## src/rtl/rb_port_arbiter_if.sv

```systemverilog
// Requester-side and register-bank-side signals of the register-bank port arbiter.
// master = arbiter view, slave = requesters plus bank view.
interface rb_port_arbiter_if #(
  parameter int NREQ = 4,
  parameter int AW   = 4,
  parameter int DW   = 32
);
  logic [NREQ-1:0]    req_i;
  logic [NREQ-1:0]    rw_i;
  logic [NREQ*AW-1:0] addr_i;
  logic [NREQ*DW-1:0] wdata_i;
  logic [NREQ-1:0]    gnt_o;
  logic [NREQ-1:0]    done_o;
  logic               err_o;
  logic [DW-1:0]      rdata_o;

  logic               rb_trig_o;
  logic               rb_rw_o;
  logic [AW-1:0]      rb_addr_o;
  logic [DW-1:0]      rb_wdata_o;
  logic               rb_ack_i;
  logic [DW-1:0]      rb_rdata_i;
  logic               sem_o;

  modport master (
    input  req_i, rw_i, addr_i, wdata_i, rb_ack_i, rb_rdata_i,
    output gnt_o, done_o, err_o, rdata_o,
    output rb_trig_o, rb_rw_o, rb_addr_o, rb_wdata_o, sem_o
  );

  modport slave (
    output req_i, rw_i, addr_i, wdata_i, rb_ack_i, rb_rdata_i,
    input  gnt_o, done_o, err_o, rdata_o,
    input  rb_trig_o, rb_rw_o, rb_addr_o, rb_wdata_o, sem_o
  );
endinterface

```

## src/rtl/rb_port_arbiter.sv

```systemverilog
// Round-robin arbiter sharing one register-bank port via a toggle trigger/ack handshake.
// Optional macro RB_WRITE_PRIORITY_EN: pending writes win arbitration over reads.
module rb_port_arbiter #(
  parameter int NREQ    = 4,
  parameter int AW      = 4,
  parameter int DW      = 32,
  parameter int TIMEOUT = 16
) (
  input  logic                 clk,
  input  logic                 rst_n,
  rb_port_arbiter_if.master    bus
);

  localparam int RRW = (NREQ > 1) ? $clog2(NREQ) : 1;
  localparam int CW  = (TIMEOUT > 2) ? $clog2(TIMEOUT) : 1;

  typedef enum logic [1:0] {
    ST_IDLE  = 2'd0,
    ST_ISSUE = 2'd1,
    ST_WAIT  = 2'd2
  } state_t;

  state_t          state_q, state_d;
  logic [RRW-1:0]  rr_q, rr_d;
  logic [RRW-1:0]  win_q, win_d;
  logic            ack_prev_q, ack_prev_d;
  logic [CW-1:0]   cnt_q, cnt_d;
  logic [NREQ-1:0] gnt_q, gnt_d;
  logic [NREQ-1:0] done_q, done_d;
  logic            err_q, err_d;
  logic [DW-1:0]   rdata_q, rdata_d;
  logic            trig_q, trig_d;
  logic            rw_q, rw_d;
  logic [AW-1:0]   addr_q, addr_d;
  logic [DW-1:0]   wdata_q, wdata_d;
  logic            sem_q, sem_d;

  logic [AW-1:0]   addr_sl  [NREQ];
  logic [DW-1:0]   wdata_sl [NREQ];
  logic [NREQ-1:0] cand_mask;
  logic            win_found;
  logic [RRW-1:0]  win_idx;
  logic [RRW-1:0]  next_rr;
  logic            ack_edge;
  logic            finish;

  generate
    for (genvar gi = 0; gi < NREQ; gi++) begin : g_slice
      assign addr_sl[gi]  = bus.addr_i[gi*AW +: AW];
      assign wdata_sl[gi] = bus.wdata_i[gi*DW +: DW];
    end
  endgenerate

`ifdef RB_WRITE_PRIORITY_EN
  // Writers only when any writer is pending; rr pointer is shared with reads.
  assign cand_mask = (|(bus.req_i & bus.rw_i)) ? (bus.req_i & bus.rw_i) : bus.req_i;
`else
  assign cand_mask = bus.req_i;
`endif

  // First candidate searching upward from rr_q, wrapping at NREQ-1.
  always_comb begin
    win_found = 1'b0;
    win_idx   = '0;
    for (int i = 0; i < NREQ; i++) begin
      logic [RRW:0] cand;
      cand = {1'b0, rr_q} + (RRW+1)'(i);
      if (cand >= (RRW+1)'(NREQ)) cand = cand - (RRW+1)'(NREQ);
      if (!win_found && cand_mask[cand[RRW-1:0]]) begin
        win_found = 1'b1;
        win_idx   = cand[RRW-1:0];
      end
    end
  end

  always_comb begin
    logic [RRW:0] inc;
    inc     = {1'b0, win_q} + (RRW+1)'(1);
    next_rr = (inc >= (RRW+1)'(NREQ)) ? '0 : inc[RRW-1:0];
  end

  assign ack_edge = (bus.rb_ack_i != ack_prev_q);

  always_comb begin
    state_d    = state_q;
    rr_d       = rr_q;
    win_d      = win_q;
    ack_prev_d = ack_prev_q;
    cnt_d      = cnt_q;
    gnt_d      = gnt_q;
    done_d     = '0;
    err_d      = 1'b0;
    rdata_d    = rdata_q;
    trig_d     = trig_q;
    rw_d       = rw_q;
    addr_d     = addr_q;
    wdata_d    = wdata_q;
    sem_d      = sem_q;
    finish     = 1'b0;

    case (state_q)
      ST_IDLE: begin
        if (win_found) begin
          gnt_d          = '0;
          gnt_d[win_idx] = 1'b1;
          win_d          = win_idx;
          rw_d           = bus.rw_i[win_idx];
          addr_d         = addr_sl[win_idx];
          wdata_d        = wdata_sl[win_idx];
          state_d        = ST_ISSUE;
        end
      end
      ST_ISSUE: begin
        trig_d  = ~trig_q;
        sem_d   = 1'b1;
        cnt_d   = '0;
        state_d = ST_WAIT;
      end
      ST_WAIT: begin
        // An ack arriving on the timeout edge still completes normally.
        if (ack_edge) begin
          ack_prev_d = bus.rb_ack_i;
          if (!rw_q) rdata_d = bus.rb_rdata_i;
          finish = 1'b1;
        end else if (cnt_q == CW'(TIMEOUT - 1)) begin
          err_d  = 1'b1;
          finish = 1'b1;
        end else begin
          cnt_d = cnt_q + CW'(1);
        end
        if (finish) begin
          done_d        = '0;
          done_d[win_q] = 1'b1;
          gnt_d         = '0;
          sem_d         = 1'b0;
          rr_d          = next_rr;
          state_d       = ST_IDLE;
        end
      end
      default: state_d = ST_IDLE;
    endcase
  end

  always_ff @(posedge clk or negedge rst_n) begin
    if (!rst_n) begin
      state_q    <= ST_IDLE;
      rr_q       <= '0;
      win_q      <= '0;
      ack_prev_q <= 1'b0;
      cnt_q      <= '0;
      gnt_q      <= '0;
      done_q     <= '0;
      err_q      <= 1'b0;
      rdata_q    <= '0;
      trig_q     <= 1'b0;
      rw_q       <= 1'b0;
      addr_q     <= '0;
      wdata_q    <= '0;
      sem_q      <= 1'b0;
    end else begin
      state_q    <= state_d;
      rr_q       <= rr_d;
      win_q      <= win_d;
      ack_prev_q <= ack_prev_d;
      cnt_q      <= cnt_d;
      gnt_q      <= gnt_d;
      done_q     <= done_d;
      err_q      <= err_d;
      rdata_q    <= rdata_d;
      trig_q     <= trig_d;
      rw_q       <= rw_d;
      addr_q     <= addr_d;
      wdata_q    <= wdata_d;
      sem_q      <= sem_d;
    end
  end

  assign bus.gnt_o      = gnt_q;
  assign bus.done_o     = done_q;
  assign bus.err_o      = err_q;
  assign bus.rdata_o    = rdata_q;
  assign bus.rb_trig_o  = trig_q;
  assign bus.rb_rw_o    = rw_q;
  assign bus.rb_addr_o  = addr_q;
  assign bus.rb_wdata_o = wdata_q;
  assign bus.sem_o      = sem_q;

endmodule

```

## src/flat_wrapper.sv

```systemverilog
// flat-port wrapper written by rule: the top's interface ports become plain ports
module rb_port_arbiter_flat 
#(
  parameter int NREQ    = 4,
  parameter int AW      = 4,
  parameter int DW      = 32,
  parameter int TIMEOUT = 16
)
  (clk, rst_n, bus_req_i, bus_rw_i, bus_addr_i, bus_wdata_i, bus_rb_ack_i, bus_rb_rdata_i, bus_gnt_o, bus_done_o, bus_err_o, bus_rdata_o, bus_rb_trig_o, bus_rb_rw_o, bus_rb_addr_o, bus_rb_wdata_o, bus_sem_o);
  rb_port_arbiter_if #(.NREQ(NREQ), .AW(AW), .DW(DW)) bus_i ();
  input  logic clk;
  input  logic rst_n;
  input wire logic [$bits(bus_i.req_i)-1:0] bus_req_i;
  input wire logic [$bits(bus_i.rw_i)-1:0] bus_rw_i;
  input wire logic [$bits(bus_i.addr_i)-1:0] bus_addr_i;
  input wire logic [$bits(bus_i.wdata_i)-1:0] bus_wdata_i;
  input wire logic [$bits(bus_i.rb_ack_i)-1:0] bus_rb_ack_i;
  input wire logic [$bits(bus_i.rb_rdata_i)-1:0] bus_rb_rdata_i;
  output wire logic [$bits(bus_i.gnt_o)-1:0] bus_gnt_o;
  output wire logic [$bits(bus_i.done_o)-1:0] bus_done_o;
  output wire logic [$bits(bus_i.err_o)-1:0] bus_err_o;
  output wire logic [$bits(bus_i.rdata_o)-1:0] bus_rdata_o;
  output wire logic [$bits(bus_i.rb_trig_o)-1:0] bus_rb_trig_o;
  output wire logic [$bits(bus_i.rb_rw_o)-1:0] bus_rb_rw_o;
  output wire logic [$bits(bus_i.rb_addr_o)-1:0] bus_rb_addr_o;
  output wire logic [$bits(bus_i.rb_wdata_o)-1:0] bus_rb_wdata_o;
  output wire logic [$bits(bus_i.sem_o)-1:0] bus_sem_o;
  assign bus_i.req_i = bus_req_i;
  assign bus_i.rw_i = bus_rw_i;
  assign bus_i.addr_i = bus_addr_i;
  assign bus_i.wdata_i = bus_wdata_i;
  assign bus_i.rb_ack_i = bus_rb_ack_i;
  assign bus_i.rb_rdata_i = bus_rb_rdata_i;
  assign bus_gnt_o = bus_i.gnt_o;
  assign bus_done_o = bus_i.done_o;
  assign bus_err_o = bus_i.err_o;
  assign bus_rdata_o = bus_i.rdata_o;
  assign bus_rb_trig_o = bus_i.rb_trig_o;
  assign bus_rb_rw_o = bus_i.rb_rw_o;
  assign bus_rb_addr_o = bus_i.rb_addr_o;
  assign bus_rb_wdata_o = bus_i.rb_wdata_o;
  assign bus_sem_o = bus_i.sem_o;
  rb_port_arbiter #(.NREQ(NREQ), .AW(AW), .DW(DW), .TIMEOUT(TIMEOUT)) u_core (.clk(clk), .rst_n(rst_n), .bus(bus_i));
endmodule
```

## config.mk

```make
export PLATFORM = asap7
export DESIGN_NAME = rb_port_arbiter_flat
export DESIGN_NICKNAME = d
export VERILOG_FILES = /design/src/rtl/rb_port_arbiter_if.sv /design/src/rtl/rb_port_arbiter.sv /design/src/flat_wrapper.sv
export SDC_FILE = /design/constraint.sdc
export NUM_CORES = 1
export LEC_CHECK = 0
export BUFFER_PORTS_ARGS = -buffer_cell BUFx4_ASAP7_75t_R
export CAP_MARGIN = 20
export CORE_ASPECT_RATIO = 0.5
export CORE_MARGIN = 1
export CORE_UTILIZATION = 45
export CORNER = TC
export CTS_BUF_LIST = BUFx8_ASAP7_75t_R
export CTS_CLUSTER_DIAMETER = 20
export CTS_CLUSTER_SIZE = 20
export DETAILED_ROUTE_END_ITERATION = 7
export HOLD_SLACK_MARGIN = 15.0
export PLACE_DENSITY = 0.75
export SLEW_MARGIN = 0
export SYNTH_ARGS = -nofsm -noshare
export SYNTH_HDL_FRONTEND = slang
export SYNTH_SLANG_ARGS = --single-unit
```

## constraint.sdc

```tcl
# times in ps, capacitances in fF
create_clock -name clk -period 520 [get_ports clk]
set_clock_uncertainty 15 [all_clocks]
set_input_delay 104 -clock clk [delete_from_list [all_inputs] [get_ports clk]]
set_output_delay 104 -clock clk [all_outputs]
set_load 1 [all_outputs]
```

==> impl_metrics.csv, run 1 <==
group,metric,value,unit
place,gp_congestion,0.568,
sta,layout_min_cycle_time,386,ps
layout,diodes,0,
routing,wl_per_cell,2.31,µm
synth,synthXorXnorAreaFrac,0.00571,
power_and_ir_drop,p_int,0.833,mW
sta,fmax,2590,MHz
synth,avgSynthCellArea,0.141,µm²
global_routing,grt_pass1_vias,6808,
floorplanning,die_w,21.3,µm
synth,synthSimpleGateAreaFrac,0.198,
synth,ys_seq_area_frac,0.410,
layout,nFillCells,963,
clock_tree,cts_buffers,9,
layout,drive_above_1_share,0.452,
place,dp.cells,985,
worst_setup_path,end_kind,"flop",
sta,setup-tns-final,0,ps
sta,final_hold_viol_count,0,
floorplanning,rows,35,
worst_setup_path,worstSetupStartpointType,"flop",
min_path,worst_hold_startpoint,"u_core.cnt_q[3]$_DFFE_PN0P_",
place,dp_hpwl,1760,µm
synth,synth_compound_area_frac,0.288,
worst_setup_path,critical_path_class,"flop to flop",
layout,areaGrowthSynthToFinish,39.0,%
worst_setup_path,worstPathArrival,410,ps
min_path,hp-class,"flop to flop",
clock_tree,cts_setup_buffers,0,
layout,regArea,34.5,µm²
power_and_ir_drop,switchingPower,0.486,mW
min_path,min_to,"u_core.cnt_q[3]$_DFFE_PN0P_",
clock_tree,htreeDepth,3,
power_and_ir_drop,p_per_area,11300,nW/µm²
floorplanning,core_area,182,µm²
routing,drt-total-wl,2310,µm
layout,final_cells,1001,
place,placedInstanceArea,114,µm²
synth,netlist_area,84.2,µm²
sta,finalCritPeriodShare,0.742,
sta,whs,45.1,ps
power_and_ir_drop,ir_drop,4.32,mV
routing,drcViolationCount,0,
routing,routed_via_density,7.19,
power_and_ir_drop,p_leak,88.0,nW
worst_setup_path,crit_fanout,26,
layout,most-common-layout-cells,"BUFx4 (266), INVx1 (94), DFFASRHQNx1 (91), TIEHIx1 (91), AND3x1 (84)",
power_and_ir_drop,swShare,0.368,
worst_setup_path,r2r_slack,134,ps
layout,final_common_cell,"BUFx4",
synth,synth_warnings,1,
routing,dr.first_iter.drc_count,184,
clock_tree,cts_tree,"built",
synth,synth_comb_area_leader,"compound AO/OA/AOI/OAI gates",
clock_tree,clk_path_buf_depth,2,
global_routing,grt_max_degree,92,
sta,final_max_slew_viol_count,0,
layout,multiInputGateArea,41.4,µm²
sta,rsz0062_at_grt,"false",
layout,nNetsFinal,1113,
worst_setup_path,rr_endpoint,"u_core.bus.rb_wdata_o[3]$_DFFE_PN0P_",
power_and_ir_drop,seq_power_share,0.301,
global_routing,grt_pass1_wl,3500,µm
worst_setup_path,worstPathRequired,544,ps
worst_setup_path,r2r-start,"u_core.rr_q[1]$_DFFE_PN0P_",
routing,vias,7196,
synth,syn_inst,598,
global_routing,gr-usage-all-layers,0.111,
floorplanning,ios,267,
synth,synth_fa_ha_area_frac,0,
layout,fin_area,117,µm²
run,max_cap_violations,0,
synth,synth-seq-cells,91,
place,io_buffers,266,
routing,drt-pass1-iter-count,4,
power_and_ir_drop,clkPwrFrac,0.120,
routing,postRouteAntennaNets,0,
clock_tree,clk_latency,56,ps
sta,tightest_slew,248,ps
sta,setup_viol,0,
sta,timing.final.ws_setup,134,ps
floorplanning,die_area,249,µm²
outcome,status,"complete, no violations",
power_and_ir_drop,pwr-share-comb,0.579,
clock_tree,hold_buffers,0,
global_routing,globalRoute.totalOverflow,0,
min_path,hold_depth,1,
clock_tree,path_clk_slew,21,ps
synth,synth.distinct_cells,29,
floorplanning,start_util,0.462,
sta,relSlewSlack,0.226,
clock_tree,clock_sinks,91,
clock_tree,root_buffer,"BUFx8",
clock_tree,ctsResizeCount,0,
worst_setup_path,r2r_cells,6,
place,post-place-ws,115,ps
floorplanning,die_y,11.7,µm
-- sequential cells by signal, indices dropped and copies added (netlist names) --
register / count
u_core.ack_prev_q: 1
u_core.bus.done_o: 4
u_core.bus.err_o: 1
u_core.bus.gnt_o: 4
u_core.bus.rb_addr_o: 4
u_core.bus.rb_rw_o: 1
u_core.bus.rb_trig_o: 1
u_core.bus.rb_wdata_o: 32
u_core.bus.rdata_o: 32
u_core.bus.sem_o: 1
u_core.cnt_q: 4
u_core.rr_q: 2
u_core.state_q: 2
u_core.win_q: 2
-- cell families after synthesis --
kind of cell,count (synthesis)
and+or+nand+nor,189
xor gates and xnor gates,3
DFF,91
other,1
AOI/OAI and AO/OA,170
buffers and inverters,144
-- critical path, stage by stage, from the launching register on --
cell and delay (ps):
DFFASRHQNx1 92, AND2x2 41, AO21x1 26, AOI221x1 75, BUFx6f 51, AND3x1 32, OA31x2 28
-- area by class of cell --
cell class,count,area share
Clock inverter,6,0.00772
Sequential cell,91,0.295
Multi-Input combinational cell,362,0.353
Timing Repair Buffer,276,0.242
Tap cell,70,0.0174
Tie cell,91,0.0340
Clock buffer,10,0.0149
Inverter,95,0.0356
-- how the worst max path moves through the flow --
stage,end,cells past startpoint,from
finish,u_core.bus.rb_wdata_o[3]$_DFFE_PN0P_,6,u_core.rr_q[1]$_DFFE_PN0P_
global route,u_core.bus.rb_wdata_o[3]$_DFFE_PN0P_,6,u_core.rr_q[1]$_DFFE_PN0P_
CTS,u_core.bus.rb_wdata_o[1]$_DFFE_PN0P_,6,u_core.rr_q[1]$_DFFE_PN0P_
detailed placement,u_core.bus.rb_wdata_o[1]$_DFFE_PN0P_,7,bus_req_i[0]
global placement,u_core.bus.rb_addr_o[2]$_DFFE_PN0P_,7,bus_req_i[0]
floorplan,u_core.bus.rb_wdata_o[30]$_DFFE_PN0P_,9,bus_req_i[0]
-- per-stage QoR --
step                      power (mW)   util
after floorplan                0.941      -
after global placement          1.16  0.628
after detailed placement        1.17  0.628
after CTS                       1.32  0.643
after global routing            1.37  0.643
final                           1.32  0.643
-- Yosys cell counts --
master	instances	area, µm²
OA21x2	8	0.816
AO21x1	49	4.29
OR4x1	1	0.102
NAND3x1	1	0.160
AND2x2	47	4.11
AOI221x1	1	0.204
XNOR2x2	2	0.321
AND3x1	84	7.35
DFFASRHQNx1	91	34.5
OAI21x1	1	0.117
BUFx4f	1	0.117
AO221x1	39	5.69
INVx1	94	4.11
TIEHIx1	1	0.0437
BUFx2	36	2.62
NOR2x1	5	0.437
AO22x1	1	0.131
BUFx6f	6	0.875
OR2x2	3	0.262
XOR2x2	1	0.160
AND4x1	2	0.204
AO32x1	2	0.233
NAND2x1	41	3.59
OA211x2	20	2.33
AOI21x1	3	0.350
INVx2	1	0.0583
OR3x1	5	0.437
BUFx3	6	0.525
OA31x2	46	10.1
-- power groups by stage --
stage          clock, mW  combinational, mW  sequential, mW
6_report           0.158              0.764           0.397
4_1_cts            0.160              0.766           0.397
2_1_floorplan          0              0.551           0.390
3_5_place_dp           0              0.764           0.402
3_3_place_gp           0              0.756           0.401
5_1_grt            0.166              0.798           0.402
-- routing by layer --
metal / vias to the layer above / wire length [µm] / GRT usage
M7: - / 0 / 0
M6: 0 / 0 / 0
M5: 0 / 231 / 0.0620
M4: 217 / 257 / 0.0386
M3: 593 / 1060 / 0.211
M2: 3752 / 768 / 0.236
M1: 2634 / - / -
No activity file was read; power rests on OpenSTA's default activity.
==> run 2: changes to the inputs <==
--- a/config.mk
+++ b/config.mk
@@ -16,7 +16,7 @@
 export CTS_CLUSTER_SIZE = 20
 export DETAILED_ROUTE_END_ITERATION = 7
 export HOLD_SLACK_MARGIN = 15.0
-export PLACE_DENSITY = 0.75
+export PLACE_DENSITY = 0.78
 export SLEW_MARGIN = 0
 export SYNTH_ARGS = -nofsm -noshare
 export SYNTH_HDL_FRONTEND = slang
==> constraint.sdc (replaced) <==
# times in ps, capacitances in fF
create_clock -name clk -period 330 [get_ports clk]
set_clock_uncertainty 15 [all_clocks]
set_input_delay 66 -clock clk [delete_from_list [all_inputs] [get_ports clk]]
set_output_delay 66 -clock clk [all_outputs]
set_load 1 [all_outputs]
==> impl_metrics.csv, run 2 (synthesis results as in run 1) <==
group,metric,value,unit
worst_setup_path,worstPathArrival,336,ps
clock_tree,clk_latency,56,ps
clock_tree,cts_buffers,9,
global_routing,grt_pass1_wl,3620,µm
worst_setup_path,r2r_cells,7,
layout,postLayoutCoreUtil,0.655,
place,post-place-ws,11.6,ps
global_routing,globalRoute.totalOverflow,0,
routing,dr.first_iter.drc_count,258,
layout,nFillCells,958,
sta,layout_min_cycle_time,313,ps
floorplanning,ios,267,
worst_setup_path,worstPathRequired,353,ps
sta,finalCritPeriodShare,0.950,
clock_tree,cts_setup_buffers,0,
sta,timing.final.ws_setup,16.6,ps
place,placedInstanceArea,116,µm²
layout,most-common-layout-cells,"BUFx4 (266), INVx1 (94), DFFASRHQNx1 (91), TIEHIx1 (91), AND3x1 (84)",
worst_setup_path,r2r-start,"u_core.rr_q[1]$_DFFE_PN0P_",
global_routing,grt_max_degree,46,
floorplanning,rows,35,
clock_tree,path_clk_slew,20,ps
run,max_cap_violations,0,
routing,drt-total-wl,2370,µm
sta,final_max_slew_viol_count,0,
floorplanning,core_area,182,µm²
worst_setup_path,rr_endpoint,"u_core.bus.rb_wdata_o[14]$_DFFE_PN0P_",
routing,postRouteAntennaNets,0,
routing,vias,7290,
floorplanning,start_util,0.462,
worst_setup_path,worstSetupStartpointType,"flop",
sta,whs,20.5,ps
layout,diodes,0,
clock_tree,root_buffer,"BUFx8",
min_path,hp-class,"primary input to asynchronous set/reset pin",
sta,tightest_slew,139,ps
floorplanning,die_y,11.7,µm
routing,routed_via_density,7.15,
worst_setup_path,crit_fanout,38,
worst_setup_path,r2r_slack,17,ps
routing,wl_per_cell,2.32,µm
sta,relSlewSlack,0.565,
power_and_ir_drop,p_per_area,17700,nW/µm²
floorplanning,die_area,249,µm²
outcome,status,"complete, no violations",
clock_tree,clock_sinks,91,
routing,drcViolationCount,0,
layout,areaGrowthSynthToFinish,41.6,%
layout,final_common_cell,"BUFx4",
floorplanning,die_w,21.3,µm
clock_tree,clk_path_buf_depth,2,
layout,fin_area,119,µm²
layout,drive_above_1_share,0.463,
clock_tree,htreeDepth,3,
place,io_buffers,266,
layout,nNetsFinal,1132,
power_and_ir_drop,ir_drop,4.86,mV
place,gp_congestion,0.580,
worst_setup_path,end_kind,"flop",
sta,setup_viol,0,
global_routing,gr-usage-all-layers,0.115,
place,dp_hpwl,1850,µm
sta,fmax,3190,MHz
worst_setup_path,critical_path_class,"flop to flop",
sta,setup-tns-final,0,ps
clock_tree,cts_tree,"built",
power_and_ir_drop,p_leak,91.1,nW
sta,final_hold_viol_count,0,
routing,drt-pass1-iter-count,4,
sta,rsz0062_at_grt,"false",
global_routing,grt_pass1_vias,6993,
## run 2: cell count changes in the layout (fill, tap and decap cells not counted), sizes merged
cell / previous run / this run
BUF: 286 / 305
INV: 100 / 99
CKINVDC: 1 / 2
## run 2: worst max-delay path by stage
| stage | start | end | slack, ps | cells after the start |
|---|---|---|---|---|
| after global placement | bus_req_i[0] | u_core.bus.rb_wdata_o[1]$_DFFE_PN0P_ | 15 | 7 |
| after CTS | u_core.rr_q[1]$_DFFE_PN0P_ | u_core.bus.rb_wdata_o[14]$_DFFE_PN0P_ | 21 | 7 |
| final | u_core.rr_q[1]$_DFFE_PN0P_ | u_core.bus.rb_wdata_o[14]$_DFFE_PN0P_ | 17 | 7 |
| after global routing | u_core.rr_q[1]$_DFFE_PN0P_ | u_core.bus.rb_wdata_o[14]$_DFFE_PN0P_ | 13 | 7 |
| after floorplan | u_core.rr_q[0]$_DFFE_PN0P_ | u_core.bus.rb_wdata_o[30]$_DFFE_PN0P_ | 6 | 8 |
| after detailed placement | bus_req_i[0] | u_core.bus.rb_wdata_o[1]$_DFFE_PN0P_ | 12 | 7 |
## run 2: metal layers
layer | global-route usage | part of all wire | routed length [µm]
M7 | 0 | 0 | 0
M6 | 0 | 0 | 0
M5 | 0.0679 | 0.10 | 244
M4 | 0.0353 | 0.11 | 253
M3 | 0.219 | 0.45 | 1080
M2 | 0.247 | 0.34 | 798
## run 2: repair_timing
item | 4_1_cts | 5_1_grt
gates resized for setup | 0 | 0
hold buffers | 1 | 0
endpoints found under the hold margin | 5 | 0
## run 2: critical path: stages (launching register included)
cell and delay, ps:
DFFASRHQNx1 68, BUFx3 31, AND3x1 26, AO221x1 24
OR3x1 25, BUFx6f 32, AND3x1 35, OA31x2 29
## run 2: report_power, final
group	switching, mW	internal, mW	leakage, nW
logic	0.553	0.689	72.1
registers	0.0906	0.531	15.7
clock network	0.133	0.116	3.24
## run 2: cell type report
| type | count | area, µm² | share of cell area |
|---|---|---|---|
| Multi-Input combinational cell | 362 | 41.4 | 0.347 |
| Sequential cell | 91 | 34.5 | 0.289 |
| Timing Repair Buffer | 295 | 30.4 | 0.255 |
| Inverter | 95 | 4.17 | 0.0350 |
| Tie cell | 91 | 3.98 | 0.0334 |
| Tap cell | 70 | 2.04 | 0.0171 |
| Clock buffer | 10 | 1.75 | 0.0147 |
| Clock inverter | 6 | 1.09 | 0.00917 |
## run 2: metrics by stage
step	total power [mW]	cells
after CTS	2.12	1020
after floorplan	1.48	688
after global placement	1.85	1003
after detailed placement	1.87	1003
final	2.11	1020
after global routing	2.19	1020
==> run 3: changes to the inputs <==
--- a/config.mk
+++ b/config.mk
@@ -7,7 +7,7 @@
 export LEC_CHECK = 0
 export BUFFER_PORTS_ARGS = -buffer_cell BUFx4_ASAP7_75t_R
 export CAP_MARGIN = 20
-export CORE_ASPECT_RATIO = 0.5
+export CORE_ASPECT_RATIO = 0.7
 export CORE_MARGIN = 1
 export CORE_UTILIZATION = 45
 export CORNER = TC
==> impl_metrics.csv, run 3 (synthesis results as in run 1) <==
group,metric,value,unit
floorplanning,rows,42,
worst_setup_path,worstPathRequired,353,ps
clock_tree,path_clk_slew,19,ps
clock_tree,clk_path_buf_depth,2,
global_routing,grt_pass1_vias,6903,
routing,routed_via_density,7.06,
power_and_ir_drop,p_per_area,17600,nW/µm²
layout,final_common_cell,"BUFx4",
worst_setup_path,worstSetupStartpointType,"flop",
clock_tree,cts_tree,"built",
routing,dr.first_iter.drc_count,198,
routing,wl_per_cell,2.34,µm
worst_setup_path,crit_fanout,29,
place,io_buffers,266,
clock_tree,cts_setup_buffers,0,
sta,rsz0062_at_grt,"false",
run,max_cap_violations,0,
global_routing,grt_max_degree,44,
worst_setup_path,end_kind,"flop",
power_and_ir_drop,clkPwrFrac,0.108,
layout,drive_above_1_share,0.465,
power_and_ir_drop,switchingPower,0.760,mW
sta,fmax,3130,MHz
sta,tightest_slew,117,ps
routing,drt-total-wl,2420,µm
global_routing,grt_pass1_wl,3640,µm
global_routing,grtUsagem4,0.0434,
sta,setup-tns-final,0,ps
place,dp_hpwl,1880,µm
floorplanning,ios,267,
power_and_ir_drop,pwr-share-comb,0.595,
clock_tree,clock_sinks,91,
floorplanning,start_util,0.455,
floorplanning,die_y,13.4,µm
layout,areaGrowthSynthToFinish,41.5,%
global_routing,m3_usage,0.199,
clock_tree,cts_buffers,9,
routing,drcViolationCount,0,
global_routing,grtUsagem2,0.272,
worst_setup_path,r2r_cells,7,
global_routing,busiest_layer,"M2",
power_and_ir_drop,p_int,1.34,mW
sta,relSlewSlack,0.635,
global_routing,gr-usage-all-layers,0.118,
sta,final_hold_viol_count,0,
floorplanning,die_w,18.3,µm
place,gp_congestion,0.571,
global_routing,globalRoute.totalOverflow,0,
clock_tree,htreeDepth,3,
layout,diodes,0,
routing,drt-pass1-iter-count,4,
sta,whs,20.1,ps
worst_setup_path,critical_path_class,"flop to flop",
routing,postRouteAntennaNets,0,
sta,layout_min_cycle_time,319,ps
clock_tree,root_buffer,"BUFx8",
clock_tree,clk_latency,56,ps
worst_setup_path,worstPathArrival,342,ps
sta,final_max_slew_viol_count,0,
sta,setup_viol,0,
layout,most-common-layout-cells,"BUFx4 (266), INVx1 (94), DFFASRHQNx1 (91), TIEHIx1 (91), AND3x1 (84)",
power_and_ir_drop,swShare,0.363,
min_path,hp-class,"primary input to asynchronous set/reset pin",
floorplanning,core_area,185,µm²
power_and_ir_drop,seq_power_share,0.297,
routing,vias,7317,
power_and_ir_drop,p_leak,90.8,nW
sta,finalCritPeriodShare,0.967,
power_and_ir_drop,ir_drop,9.27,mV
floorplanning,die_area,247,µm²
outcome,status,"complete, no violations",
layout,nNetsFinal,1137,
-- run 3: cell count changes in the layout (fill, tap and decap cells not counted) --
cell | previous run | this run
CKINVDCx6p67 | 1 | 0
INVx5 | 0 | 1
INVx3 | 1 | 0
INVx2 | 1 | 3
BUFx10 | 2 | 1
CKINVDCx5p33 | 1 | 0
BUFx6f | 8 | 7
INVx8 | 1 | 0
BUFx3 | 18 | 25
INVx4 | 1 | 0
-- run 3: critical path, stage by stage (launching register included) --
cell and delay [ps]:
DFFASRHQNx1 72, BUFx3 32, AND3x1 27, AO221x1 25
OR3x1 27, BUFx6f 30, AND3x1 33, OA31x2 29
-- run 3: timing repair --
item	CTS	global route
hold endpoints to repair	13	0
resized for setup	0	0
hold buffers	1	0
-- run 3: metal layers --
| metal | routed length [µm] | vias up |
|---|---|---|
| M2 | 834 | 3726 |
| M6 | 0 | 0 |
| M5 | 259 | 0 |
| M3 | 978 | 699 |
| M1 | - | 2680 |
| M4 | 351 | 212 |
| M7 | 0 | - |
-- run 3: metrics by stage --
step	total power, mW	cells	util	setup WS (ps)	cell area (µm²)
after floorplan	1.48	688	-	5.99	88.1
after global placement	1.87	1022	0.633	15.2	117
after detailed placement	1.88	1022	0.633	7.83	117
after CTS	2.10	1037	0.644	14.5	119
after global routing	2.17	1037	0.644	3.30	119
final	2.10	1037	0.644	10.9	119
-- run 3: layout make-up --
class	instances	area [µm²]
Clock buffer	10	1.75
Clock inverter	4	0.335
Fill cell	970	65.8
Inverter	95	4.17
Multi-Input combinational cell	362	41.4
Sequential cell	91	34.5
Tap cell	84	2.45
Tie cell	91	3.98
Timing Repair Buffer	300	30.6
-- run 3: path summary, 6_finish.rpt --
path	slack, ps	start	end
min in group clk	27	bus_rb_ack_i	u_core.ack_prev_q$_DFFE_PN0P_
hold reg to reg	43	u_core.cnt_q[3]$_DFFE_PN0P_	u_core.cnt_q[3]$_DFFE_PN0P_
setup reg to reg	11	u_core.rr_q[1]$_DFFE_PN0P_	u_core.bus.rb_wdata_o[12]$_DFFE_PN0P_
max in group asynchronous	183	rst_n	u_core.bus.rdata_o[10]$_DFFE_PN0P_
setup / recovery	11	u_core.rr_q[1]$_DFFE_PN0P_	u_core.bus.rb_wdata_o[12]$_DFFE_PN0P_
hold / removal	20	rst_n	u_core.bus.rdata_o[1]$_DFFE_PN0P_
-- run 3: power groups by stage --
stage	logic [mW]	clock network [mW]	registers (mW)
after global routing	1.30	0.239	0.632
after CTS	1.25	0.228	0.623
after floorplan	0.868	0	0.615
after global placement	1.24	0	0.630
final	1.25	0.226	0.623
after detailed placement	1.25	0	0.629
